File: config.mk
export PLATFORM = ihp-sg13g2
export DESIGN_NAME = commit_unit
export DESIGN_NICKNAME = d
export VERILOG_FILES = /design/src/rtl/commit_unit.sv
export SDC_FILE = /design/constraint.sdc
export NUM_CORES = 1
export LEC_CHECK = 0
export BUFFER_PORTS_ARGS = -buffer_cell sg13g2_buf_2
export CAP_MARGIN = 20
export CORE_ASPECT_RATIO = 1.4
export CORE_UTILIZATION = 45
export DETAILED_ROUTE_END_ITERATION = 7
export GPL_TIMING_DRIVEN = 0
export MAX_ROUTING_LAYER = Metal4
export PLACE_DENSITY = 0.92
export SYNTH_ARGS = -nofsm -noshare
export SYNTH_HDL_FRONTEND = slang
export SYNTH_SLANG_ARGS = --single-unit
File: constraint.sdc
create_clock -name clk -period 2.3 [get_ports clk]
set_input_delay 0 -clock clk [delete_from_list [all_inputs] [get_ports clk]]
set_output_delay 0 -clock clk [all_outputs]
set_load 0.05 [all_outputs]
File: src/rtl/commit_unit.sv
// In-order retirement stage behind the reorder buffer: retires the ROB head, writes RF/RAT,
// completes loads/stores through the LSQ and raises a flush on a mispredicted branch.
//
// state      | meaning
// IDLE       | out of reset, no retirement
// RUN        | observing ROB head, retiring ALU/branch ops, issuing LSQ requests
// LOAD_WAIT  | holding load request until LSQ returns data
// STORE_WAIT | holding store release until LSQ acknowledges
// FLUSH      | one recovery cycle while the ROB clears
module commit_unit #(
  parameter int ROBSIZE     = 8,
  parameter int RET_CNT_W   = 32,
  parameter int FLUSH_CNT_W = 16
) (
  input  logic                   clk,
  input  logic                   rstn,
  input  logic                   i_head_ready,
  input  logic [ROBSIZE-1:0]     i_head_rob_addr,
  input  logic [31:0]            i_head_pc,
  input  logic [31:0]            i_head_value,
  input  logic [4:0]             i_head_rd,
  input  logic                   i_head_exception,
  input  logic [1:0]             i_head_load_store,
  input  logic                   i_head_rd_inst,
  input  logic [2:0]             i_head_cont_tra,
  output logic                   o_commit,
  output logic                   o_rf_we,
  output logic [4:0]             o_rf_addr,
  output logic [31:0]            o_rf_data,
  output logic                   o_rat_clr,
  output logic [4:0]             o_rat_rd,
  output logic [ROBSIZE-1:0]     o_rat_rob_addr,
  output logic                   o_lsq_load_req,
  input  logic                   i_lsq_load_valid,
  input  logic [31:0]            i_lsq_load_data,
  output logic                   o_lsq_store_req,
  input  logic                   i_lsq_store_ack,
  output logic [ROBSIZE-1:0]     o_lsq_rob_addr,
  output logic                   o_flush,
  output logic                   o_redirect_valid,
  output logic [31:0]            o_redirect_pc,
  output logic                   o_redirect_taken,
  output logic [RET_CNT_W-1:0]   o_retired_count,
  output logic [FLUSH_CNT_W-1:0] o_flush_count
);

  typedef enum logic [2:0] {IDLE, RUN, LOAD_WAIT, STORE_WAIT, FLUSH} state_t;

  state_t                 r_state;
  logic [ROBSIZE-1:0]     r_tag;
  logic [4:0]             r_rd;
  logic [RET_CNT_W-1:0]   r_ret_cnt;
  logic [FLUSH_CNT_W-1:0] r_flush_cnt;

  logic w_run_go, w_exc, w_alu, w_ld_issue, w_st_issue;
  logic w_ld_done, w_st_done, w_commit, w_wr_alu, w_wr_ld;
  logic w_unused;

  // Control-transfer type is not needed: the ROB already folds mispredicts into the exception flag.
  assign w_unused   = ^i_head_cont_tra;

  assign w_run_go   = (r_state == RUN) & i_head_ready;
  assign w_exc      = w_run_go & i_head_exception;
  assign w_ld_issue = w_run_go & ~i_head_exception & (i_head_load_store == 2'b01);
  assign w_st_issue = w_run_go & ~i_head_exception & (i_head_load_store == 2'b10);
  assign w_alu      = w_run_go & ~i_head_exception & ~w_ld_issue & ~w_st_issue;
  assign w_ld_done  = (r_state == LOAD_WAIT) & i_lsq_load_valid & i_head_ready;
  assign w_st_done  = (r_state == STORE_WAIT) & i_lsq_store_ack & i_head_ready;
  assign w_commit   = w_alu | w_ld_done | w_st_done;
  assign w_wr_alu   = w_alu & i_head_rd_inst & (i_head_rd != 5'd0);
  assign w_wr_ld    = w_ld_done & (r_rd != 5'd0);

  always_comb begin
    o_commit         = w_commit;
    o_rf_we          = w_wr_alu | w_wr_ld;
    o_rf_addr        = 5'd0;
    o_rf_data        = 32'd0;
    o_rat_rob_addr   = '0;
    if (w_wr_alu) begin
      o_rf_addr      = i_head_rd;
      o_rf_data      = i_head_value;
      o_rat_rob_addr = i_head_rob_addr;
    end else if (w_wr_ld) begin
      o_rf_addr      = r_rd;
      o_rf_data      = i_lsq_load_data;
      o_rat_rob_addr = r_tag;
    end
    o_rat_clr        = o_rf_we;
    o_rat_rd         = o_rf_addr;
    o_lsq_load_req   = w_ld_issue | (r_state == LOAD_WAIT);
    o_lsq_store_req  = w_st_issue | (r_state == STORE_WAIT);
    o_lsq_rob_addr   = '0;
    if (w_ld_issue || w_st_issue)
      o_lsq_rob_addr = i_head_rob_addr;
    else if (r_state == LOAD_WAIT || r_state == STORE_WAIT)
      o_lsq_rob_addr = r_tag;
    o_flush          = w_exc;
    o_redirect_valid = w_exc;
    o_redirect_pc    = w_exc ? i_head_pc : 32'd0;
    o_redirect_taken = w_exc & i_head_value[0];
    o_retired_count  = r_ret_cnt;
    o_flush_count    = r_flush_cnt;
  end

  always_ff @(posedge clk or negedge rstn) begin
    if (!rstn) begin
      r_state     <= IDLE;
      r_tag       <= '0;
      r_rd        <= 5'd0;
      r_ret_cnt   <= '0;
      r_flush_cnt <= '0;
    end else begin
      case (r_state)
        IDLE:       r_state <= RUN;
        RUN: begin
          if (w_exc)           r_state <= FLUSH;
          else if (w_ld_issue) r_state <= LOAD_WAIT;
          else if (w_st_issue) r_state <= STORE_WAIT;
        end
        LOAD_WAIT:  if (w_ld_done) r_state <= RUN;
        STORE_WAIT: if (w_st_done) r_state <= RUN;
        FLUSH:      r_state <= RUN;
        default:    r_state <= IDLE;
      endcase
      // Tag and rd are captured so the wait states do not depend on the head staying stable.
      if (w_ld_issue || w_st_issue) begin
        r_tag <= i_head_rob_addr;
        r_rd  <= i_head_rd;
      end
      if (w_commit)
        r_ret_cnt <= r_ret_cnt + RET_CNT_W'(1);
      if (w_exc && (r_flush_cnt != '1))
        r_flush_cnt <= r_flush_cnt + FLUSH_CNT_W'(1);
    end
  end

endmodule
==> results.sh, run 1 <==
export IMPL_path_class="register to primary output"
export IMPL_end_kind="primary output"
export IMPL_clock_root_buffer="buf_8"
export IMPL_ys_seq_area_frac=0.435
export IMPL_place_congestion=0.679
export IMPL_final_max_slew_viol_count=0
export IMPL_antenna_cells=0
export IMPL_slew_headroom=0.893
export IMPL_core_area_mm2=0.0157
export IMPL_synth_area_leaders="dfrbpq_1, xnor2_1, and2_1, nand2_1, o21ai_1"
export IMPL_start_kind="register"
export IMPL_gr_total_overflow=0
export IMPL_clk_latency_ps=290
export IMPL_r2r_cells=8
export IMPL_dieArea_mm2=0.0262
export IMPL_clock_sinks=64
export IMPL_ir_drop_uv=9480
export IMPL_grt_pass1_vias=4445
export IMPL_antenna_found_initial=0
export IMPL_num_vias=4500
export IMPL_start_util=0.459
export IMPL_cts_tree="done"
export IMPL_routed_wl_um=21700
export IMPL_startpoint="r_state[0]"
export IMPL_cp_max_fo=8
export IMPL_ios=267
export IMPL_cap_viol_max_count=0
export IMPL_htreeDepth=4
export IMPL_power_total_mw=4.40
export IMPL_synth_cells=492
export IMPL_synth_flop_cell="dfrbpq_1"
export IMPL_die_w_um=142
export IMPL_reg2reg_slack_ps=710
export IMPL_wl_per_cell_um=26.5
export IMPL_drc_errors=0
export IMPL_clock_fmax_ghz=0.525
export IMPL_grt_util_all_layers=0.150
export IMPL_r2r_end="r_tag[5]"
export IMPL_synth_commonest_cells="dfrbpq_1, inv_1, nand2_1, and2_1, o21ai_1"
export IMPL_cts_setup_buffers=0
export IMPL_hpwlAfterDp_um=17600
export IMPL_synth_top_cell_area_share=0.435
export IMPL_post_route_period_util=0.829
export IMPL_areaGrowthSynthToFinish_pct=49.9
export IMPL_row_count=39
export IMPL_critical_path_endpoint="o_rf_data[13]"
export IMPL_clk_transition_reported_paths_ps=30
export IMPL_violations="max-fanout violations"
export IMPL_wl_metal3_um=8980
export IMPL_grt_pass1_wl_um=31800
export IMPL_grt_max_degree=17
export IMPL_synth_top_area_cell="dfrbpq_1"
export IMPL_nFillCells=754
export IMPL_nWellTaps=0
export IMPL_syn_area_per_cell_um2=14.7
export IMPL_cp_required_ps=2300
export IMPL_wl_metal2_um=11900
export IMPL_netlist_area_mm2=0.00721
export IMPL_synth_warnings=1
export IMPL_drive_gt1_frac=0.365
export IMPL_ys_types=30
export IMPL_p_per_area_mw_per_mm2=407
export IMPL_fanout_violations=1
export IMPL_drtIter0Drc=259
export IMPL_worst_slew_pin_slew_ps=269
export IMPL_dr_pass1_iters=4
export IMPL_p_leak_nw=397
export IMPL_cts_buffers=17
export IMPL_io_buffers=263
export IMPL_die_y_um=185
export IMPL_ys_ff_latch=64
export IMPL_status="complete, but fails checks"
export IMPL_finalNetCount=940
export IMPL_skew_ps=6.24
export IMPL_hold_class="input pin to asynchronous set/reset pin"
export IMPL_rsz0062_at_grt="false"
export IMPL_reg2reg_from="r_state[0]"
export IMPL_synth_nets=613
export IMPL_arrival_ps=1910
export IMPL_finalSetupViolations=0
export IMPL_antenna_left=0
export IMPL_vias_per_cell=5.51
export IMPL_timing_final_hold_violations=0
export IMPL_min_period_ps=1910
export IMPL_metal4_length_um=770
export IMPL_fin_tns_setup_ps=0
export IMPL_clockBufferDepth=2
what timing repair did:
action,in CTS,in global routing
hold buffers,15,0
resized for setup,0,0
endpoints found under the hold margin,15,0
endpoints found under the setup margin,0,0
state kept, by name, indices dropped and copies added (netlist names):
register / flops
o_retired_count: 32
r_rd: 5
o_flush_count: 16
r_state: 3
r_tag: 8
through the flow:
step,hold WS [ps],instances,setup slack [ps],area (um^2),util
3_5_place_dp,198,785,685,9810,0.625
6_report,26.8,817,394,10800,0.688
5_1_grt,7.51,817,222,10800,0.688
2_1_floorplan,90.5,492,854,7210,-
4_1_cts,13.1,817,360,10800,0.688
3_3_place_gp,197,755,859,9590,0.611
cells by family (layout without fill, tap and decap cells):
kind of cell	after synthesis	in the layout	share of synthesized area
compound gates	68	68	0.0905
mux	16	16	0.0403
flops	64	64	0.435
simple gates	204	204	0.260
buf+inv	100	425	0.0936
xor+xnor	40	40	0.0806
power breakdown:
group / switching [mW] / internal [mW]
combinational: 0.667 / 0.397
sequential: 0.124 / 1.78
clock: 0.390 / 1.04
total: 1.18 / 3.22
worst min path at each step:
stage	to	cells after the start	start	slack (ps)
after floorplan	r_state[2]	1	i_head_exception	90
after global placement	r_state[2]	2	i_head_exception	200
after detailed placement	r_state[2]	2	i_head_exception	200
after CTS	o_retired_count[6]	2	rstn	10
after global routing	o_retired_count[6]	2	rstn	8
final	o_retired_count[6]	2	rstn	30
layout make-up:
type                            count  area [um^2]  area share
Buffer                             36          327      0.0302
Clock buffer                       17          749      0.0693
Inverter                           64          348      0.0322
Multi-Input combinational cell    328         3400       0.314
Sequential cell                    64         3140       0.290
Timing Repair Buffer              308         2850       0.264
metal layers:
layer / up-vias / GRT usage / part of all wire
Metal5: - / - / 0
Metal2: 2052 / 0.289 / 0.55
Metal4: 0 / 0.00420 / 0.036
Metal1: 2315 / - / -
Metal3: 133 / 0.156 / 0.41
layout by cell type, fill, tap and decap left out:
master,instances
xor2_1,9
xnor2_1,31
a21oi_2,1
o21ai_1,44
nand4_1,22
inv_1,64
nand3_1,19
a21o_1,1
nor4_1,2
or4_1,2
nor2_1,16
and4_1,9
and3_1,7
or2_1,2
nor2b_1,4
buf_1,53
buf_8,2
a21oi_1,7
and2_1,45
nor3_2,2
nor3_1,10
dfrbpq_1,64
mux2_1,16
nand2_1,56
nand3b_1,2
dlygate4sd3_1,15
nor2_2,2
buf_2,270
buf_4,5
nand2b_1,4
a22oi_1,15
buf_16,16
critical path, cell delays in order (launching register included):
cell      delay, ps
dfrbpq_1        190
buf_8            80
and2_1           80
buf_2           100
nand4_1         230
nor2_2          200
o21ai_1          80
buf_4           100
buf_4            80
buf_1           140
o21ai_1         150
buf_2           190
Note: power is estimated with default switching activity, not from simulation.
==> run 2, diff against run 1 <==
- clock period: 2.3 -> 1.8 ns (I/O delays scaled with it)
==> run 2 against run 1 <==
The flow still finishes with violations (max-fanout violations). Combinational power increased by 30%. Clock skew fell by 0.67 ps. Total power increased by 28%. Die area did not move. Critical path depth unchanged. Sequential cell count stayed put. Global-route usage about the same. Register-to-register slack got worse by 480 ps. Final area rose by 1.1%. Critical path type unchanged. Highest routed layer unchanged.
==> results.sh, run 2 (same netlist as run 1, synthesis figures left out) <==
export IMPL_status="complete, but fails checks"
export IMPL_violations="max-fanout violations"
export IMPL_ir_drop_uv=12100
export IMPL_clock_fmax_ghz=0.607
export IMPL_cts_tree="done"
export IMPL_final_cell_area_mm2=0.0109
export IMPL_finalSetupViolations=0
export IMPL_fin_tns_setup_ps=0
export IMPL_dr_pass1_iters=5
export IMPL_p_leak_nw=395
export IMPL_largest_register_ffs=32
export IMPL_power_total_mw=5.64
export IMPL_end_kind="primary output"
export IMPL_mostFrequentLayoutCells="buf_2, inv_1, dfrbpq_1"
export IMPL_path_class="register to primary output"
export IMPL_arrival_ps=1650
export IMPL_row_count=39
export IMPL_nWellTaps=0
export IMPL_grt_pass1_wl_um=31900
export IMPL_hpwlAfterDp_um=17600
export IMPL_die_y_um=185
export IMPL_gr_total_overflow=0
export IMPL_timing_final_hold_violations=0
export IMPL_clockBufferDepth=2
export IMPL_fanout_violations=1
export IMPL_clock_sinks=64
export IMPL_vias_per_cell=5.61
export IMPL_p_per_area_mw_per_mm2=516
export IMPL_drtIter0Drc=272
export IMPL_r2r_end="o_retired_count[13]"
export IMPL_antenna_cells=0
export IMPL_antenna_left=0
export IMPL_htreeDepth=4
export IMPL_reg2reg_slack_ps=230
export IMPL_core_area_mm2=0.0157
export IMPL_ios=267
export IMPL_finalNetCount=944
export IMPL_drc_errors=0
export IMPL_worst_slew_pin_slew_ps=267
export IMPL_hold_class="input pin to asynchronous set/reset pin"
export IMPL_clk_transition_reported_paths_ps=30
export IMPL_cp_required_ps=1800
export IMPL_rsz0062_at_grt="false"
export IMPL_start_util=0.459
export IMPL_start_kind="register"
export IMPL_grt_max_degree=17
export IMPL_place_congestion=0.679
export IMPL_startpoint="r_state[0]"
export IMPL_clk_latency_ps=290
export IMPL_die_w_um=142
export IMPL_wl_per_cell_um=26.8
export IMPL_post_route_period_util=0.916
export IMPL_io_buffers=263
export IMPL_antenna_found_initial=0
export IMPL_min_period_ps=1650
export IMPL_cts_buffers=17
export IMPL_drive_gt1_frac=0.374
export IMPL_slew_headroom=0.893
export IMPL_num_vias=4605
export IMPL_final_max_slew_viol_count=0
export IMPL_layout_commonest_cell="buf_2"
export IMPL_reg2reg_from="r_state[0]"
export IMPL_nFillCells=736
export IMPL_cap_viol_max_count=0
export IMPL_grt_util_all_layers=0.150
export IMPL_routed_wl_um=22000
export IMPL_dieArea_mm2=0.0262
export IMPL_clock_root_buffer="buf_8"
export IMPL_grt_pass1_vias=4458
export IMPL_skew_ps=5.57
export IMPL_r2r_cells=10
export IMPL_areaGrowthSynthToFinish_pct=51.5
export IMPL_cp_max_fo=8
export IMPL_dpl_cell_area_mm2=0.00981
run 2: metrics by stage:
| stage | utilization | setup WS (ps) | hold slack [ps] | cells |
|---|---|---|---|---|
| after CTS | 0.689 | 8.89 | 13.1 | 819 |
| final | 0.695 | 151 | 27.2 | 821 |
| after floorplan | - | 354 | 90.5 | 492 |
| after global routing | 0.695 | 15.0 | 7.51 | 821 |
| after detailed placement | 0.625 | 185 | 198 | 785 |
| after global placement | 0.611 | 359 | 197 | 755 |
run 2: report_power, final:
| part | switching (mW) | internal [mW] |
|---|---|---|
| sequential | 0.159 | 2.28 |
| combinational | 0.860 | 0.521 |
| clock | 0.497 | 1.33 |
run 2: what timing repair did:
| action | in CTS | in global routing |
|---|---|---|
| hold buffers | 15 | 0 |
| gates resized for setup | 0 | 22 |
| endpoints found under the setup margin | 32 | 64 |
| endpoints found under the hold margin | 15 | 0 |
| setup buffers | 2 | 2 |
| pin swaps | 2 | 4 |
run 2: layout make-up:
type / instances / area (um^2) / share of cell area
multi-input cells: 328 / 3400 / 0.311
flip-flops and latches: 64 / 3140 / 0.287
repair buffers: 312 / 2960 / 0.271
clock buffers: 17 / 749 / 0.0686
inverters: 64 / 348 / 0.0319
plain buffers: 36 / 332 / 0.0304
run 2: metal layers:
layer	wire length (um)	global-route usage	vias to the layer above
Metal5	0	-	-
Metal4	1090	0.00507	0
Metal3	9080	0.156	161
Metal2	11800	0.289	2120
Metal1	-	-	2324
run 2: how the worst max path moves through the flow:
stage and to:
6_report o_rf_data[26], 4_1_cts o_lsq_rob_addr[2], 2_1_floorplan o_retired_count[30], 3_3_place_gp o_rf_data[13]
5_1_grt o_redirect_pc[20], 3_5_place_dp o_rf_data[13]
run 2: worst max-delay path: stages (launching register included):
cell and delay [ps]:
dfrbpq_1 190, buf_8 80, and2_1 80, buf_4 100, nand4_1 140, nor2_2 110
o21ai_1 70, buf_4 100, buf_4 80, buf_2 110, o21ai_1 110, buf_2 180
==> run 3, diff against run 2 <==
- BUFFER_PORTS_ARGS: -buffer_cell sg13g2_buf_2 -> not set
- DONT_BUFFER_PORTS: not set -> 1
- PLACE_DENSITY: 0.92 -> 0.72
==> run 3 against run 2 <==
Highest routed layer unchanged. Register-to-register slack worse by 60 ps. Combinational power is 33% lower. Wire length is 14% lower. Clock-buffer cell count stayed put. The flow still finishes with violations (max-fanout violations). Non-clock buffer count is 252 lower. Largest power group unchanged.
==> results.sh, run 3 (same netlist as run 1, synthesis figures left out) <==
export IMPL_drtIter0Drc=236
export IMPL_p_per_area_mw_per_mm2=622
export IMPL_cap_viol_max_count=0
export IMPL_p_leak_nw=502
export IMPL_mostFrequentLayoutCells="inv_1, dfrbpq_1, buf_1, nand2_1, o21ai_1"
export IMPL_crit_buf_inv=4
export IMPL_finalSetupViolations=0
export IMPL_antenna_left=0
export IMPL_largest_register_ffs=32
export IMPL_cp_top_family="compound AO/OA/AOI/OAI gates"
export IMPL_die_w_um=142
export IMPL_status="complete, but fails checks"
export IMPL_grt_max_degree=65
export IMPL_path_common_cell="buf_4"
export IMPL_drc_errors=0
export IMPL_start_util=0.459
export IMPL_cp_required_ps=1800
export IMPL_hold_class="input pin to register"
export IMPL_min_period_ps=1710
export IMPL_clock_sinks=64
export IMPL_slew_headroom=0.764
export IMPL_ios=267
export IMPL_hpwlAfterDp_um=14600
export IMPL_layout_commonest_cell="inv_1"
export IMPL_nWellTaps=0
export IMPL_grt_pass1_wl_um=26600
export IMPL_areaGrowthSynthToFinish_pct=19.9
export IMPL_path_class="register to primary output"
export IMPL_nFillCells=845
export IMPL_cts_tree="done"
export IMPL_clock_fmax_ghz=0.586
export IMPL_place_congestion=0.662
export IMPL_antenna_found_initial=0
export IMPL_gr_total_overflow=0
export IMPL_final_max_slew_viol_count=0
export IMPL_skew_ps=4.71
export IMPL_clock_root_buffer="buf_8"
export IMPL_row_count=39
export IMPL_layout_setup_ws_ps=92.6
export IMPL_start_kind="register"
export IMPL_finalNetCount=692
export IMPL_grt_pass1_vias=3456
export IMPL_crit_path_max_incr_delay_ps=460
export IMPL_routed_wl_um=19000
export IMPL_io_buffers=0
export IMPL_core_area_mm2=0.0157
export IMPL_preCtsSetupSlack_ps=-84.0
export IMPL_clockBufferDepth=2
export IMPL_drive_gt1_frac=0.0949
export IMPL_crit_chain="nor2_2 > nand4_1 > buf_2 > nor2_2 > o21ai_1 > buf_4 > buf_4 > buf_4 > o21ai_1"
export IMPL_dr_pass1_iters=5
export IMPL_timing_final_hold_violations=0
export IMPL_clk_transition_reported_paths_ps=30
export IMPL_vias_per_cell=6.44
export IMPL_post_route_period_util=0.949
export IMPL_wl_per_cell_um=33.4
export IMPL_antenna_cells=0
export IMPL_end_kind="primary output"
export IMPL_ir_drop_uv=8010
export IMPL_slowest_stage="o21ai_1"
export IMPL_clk_latency_ps=290
export IMPL_dieArea_mm2=0.0262
export IMPL_finish_utilization=0.550
export IMPL_cts_buffers=17
export IMPL_grt_util_all_layers=0.126
export IMPL_violations="max-fanout violations"
export IMPL_worst_slew_pin_slew_ps=593
export IMPL_num_vias=3662
export IMPL_cp_max_fo=8
export IMPL_htreeDepth=4
export IMPL_fanout_violations=1
export IMPL_die_y_um=185
export IMPL_arrival_ps=1710
run 3: changes by cell type in the layout (fill, tap and decap cells not counted), sizes merged:
cell	change
dlygate4sd3	+4
buf	-256
run 3: per-stage QoR:
step	cells	power (mW)	setup TNS, ps	cell area [um^2]	hold WS, ps
6_report	569	5.38	0	8640	14.4
5_1_grt	569	5.56	-0.606	8640	33.9
4_1_cts	546	5.39	0	8440	8.20
3_5_place_dp	506	3.48	-942	7310	102
3_3_place_gp	492	3.44	0	7210	99.8
2_1_floorplan	492	3.31	0	7210	90.5
run 3: cell type report:
| class | count | area [um^2] | area share |
|---|---|---|---|
| Inverter | 64 | 348 | 0.0403 |
| Clock buffer | 17 | 749 | 0.0867 |
| Multi-Input combinational cell | 328 | 3420 | 0.396 |
| Buffer | 34 | 301 | 0.0348 |
| Timing Repair Buffer | 62 | 688 | 0.0796 |
| Sequential cell | 64 | 3140 | 0.363 |
run 3: layer usage:
metal / routed length [um] / global-route usage / vias to the layer above / part of all wire
Metal2: 10400 / 0.246 / 1742 / 0.54
Metal3: 8050 / 0.131 / 102 / 0.42
Metal1: - / - / 1818 / -
Metal4: 624 / 0.000175 / 0 / 0.033
Metal5: 0 / - / - / 0
run 3: repair_timing:
action                                  4_1_cts  5_1_grt
gates resized for setup                      16       12
pin swaps                                     6        9
hold buffers                                 19        0
endpoints found under the hold margin        82        0
setup buffers                                 5        7
endpoints found under the setup margin       56       48
run 3: path summary, 6_finish.rpt:
kind                                     startpoint                   to  slack, ps  depth (start not counted)
worst max-delay path                     r_state[1]        o_rf_data[30]         90                          9
worst min-delay path                   i_head_ready   o_retired_count[8]         10                          4
worst max register to register  o_retired_count[11]  o_retired_count[30]        170                          6
worst min register to register           r_state[2]           r_state[1]        300                          1
max in group asynchronous                      rstn     o_flush_count[2]        740                          5
min in group asynchronous                      rstn             r_tag[4]        510                          3
run 3: report_power, final:
part / switching (mW) / internal [mW]
logic: 0.596 / 0.332
clock network: 0.493 / 1.33
registers: 0.352 / 2.28
total: 1.44 / 3.94
run 3: tightest hold or removal path: stages:
cell and delay (ps):
nand3_1 60, a21oi_2 90, nand4_1 60, xnor2_1 60
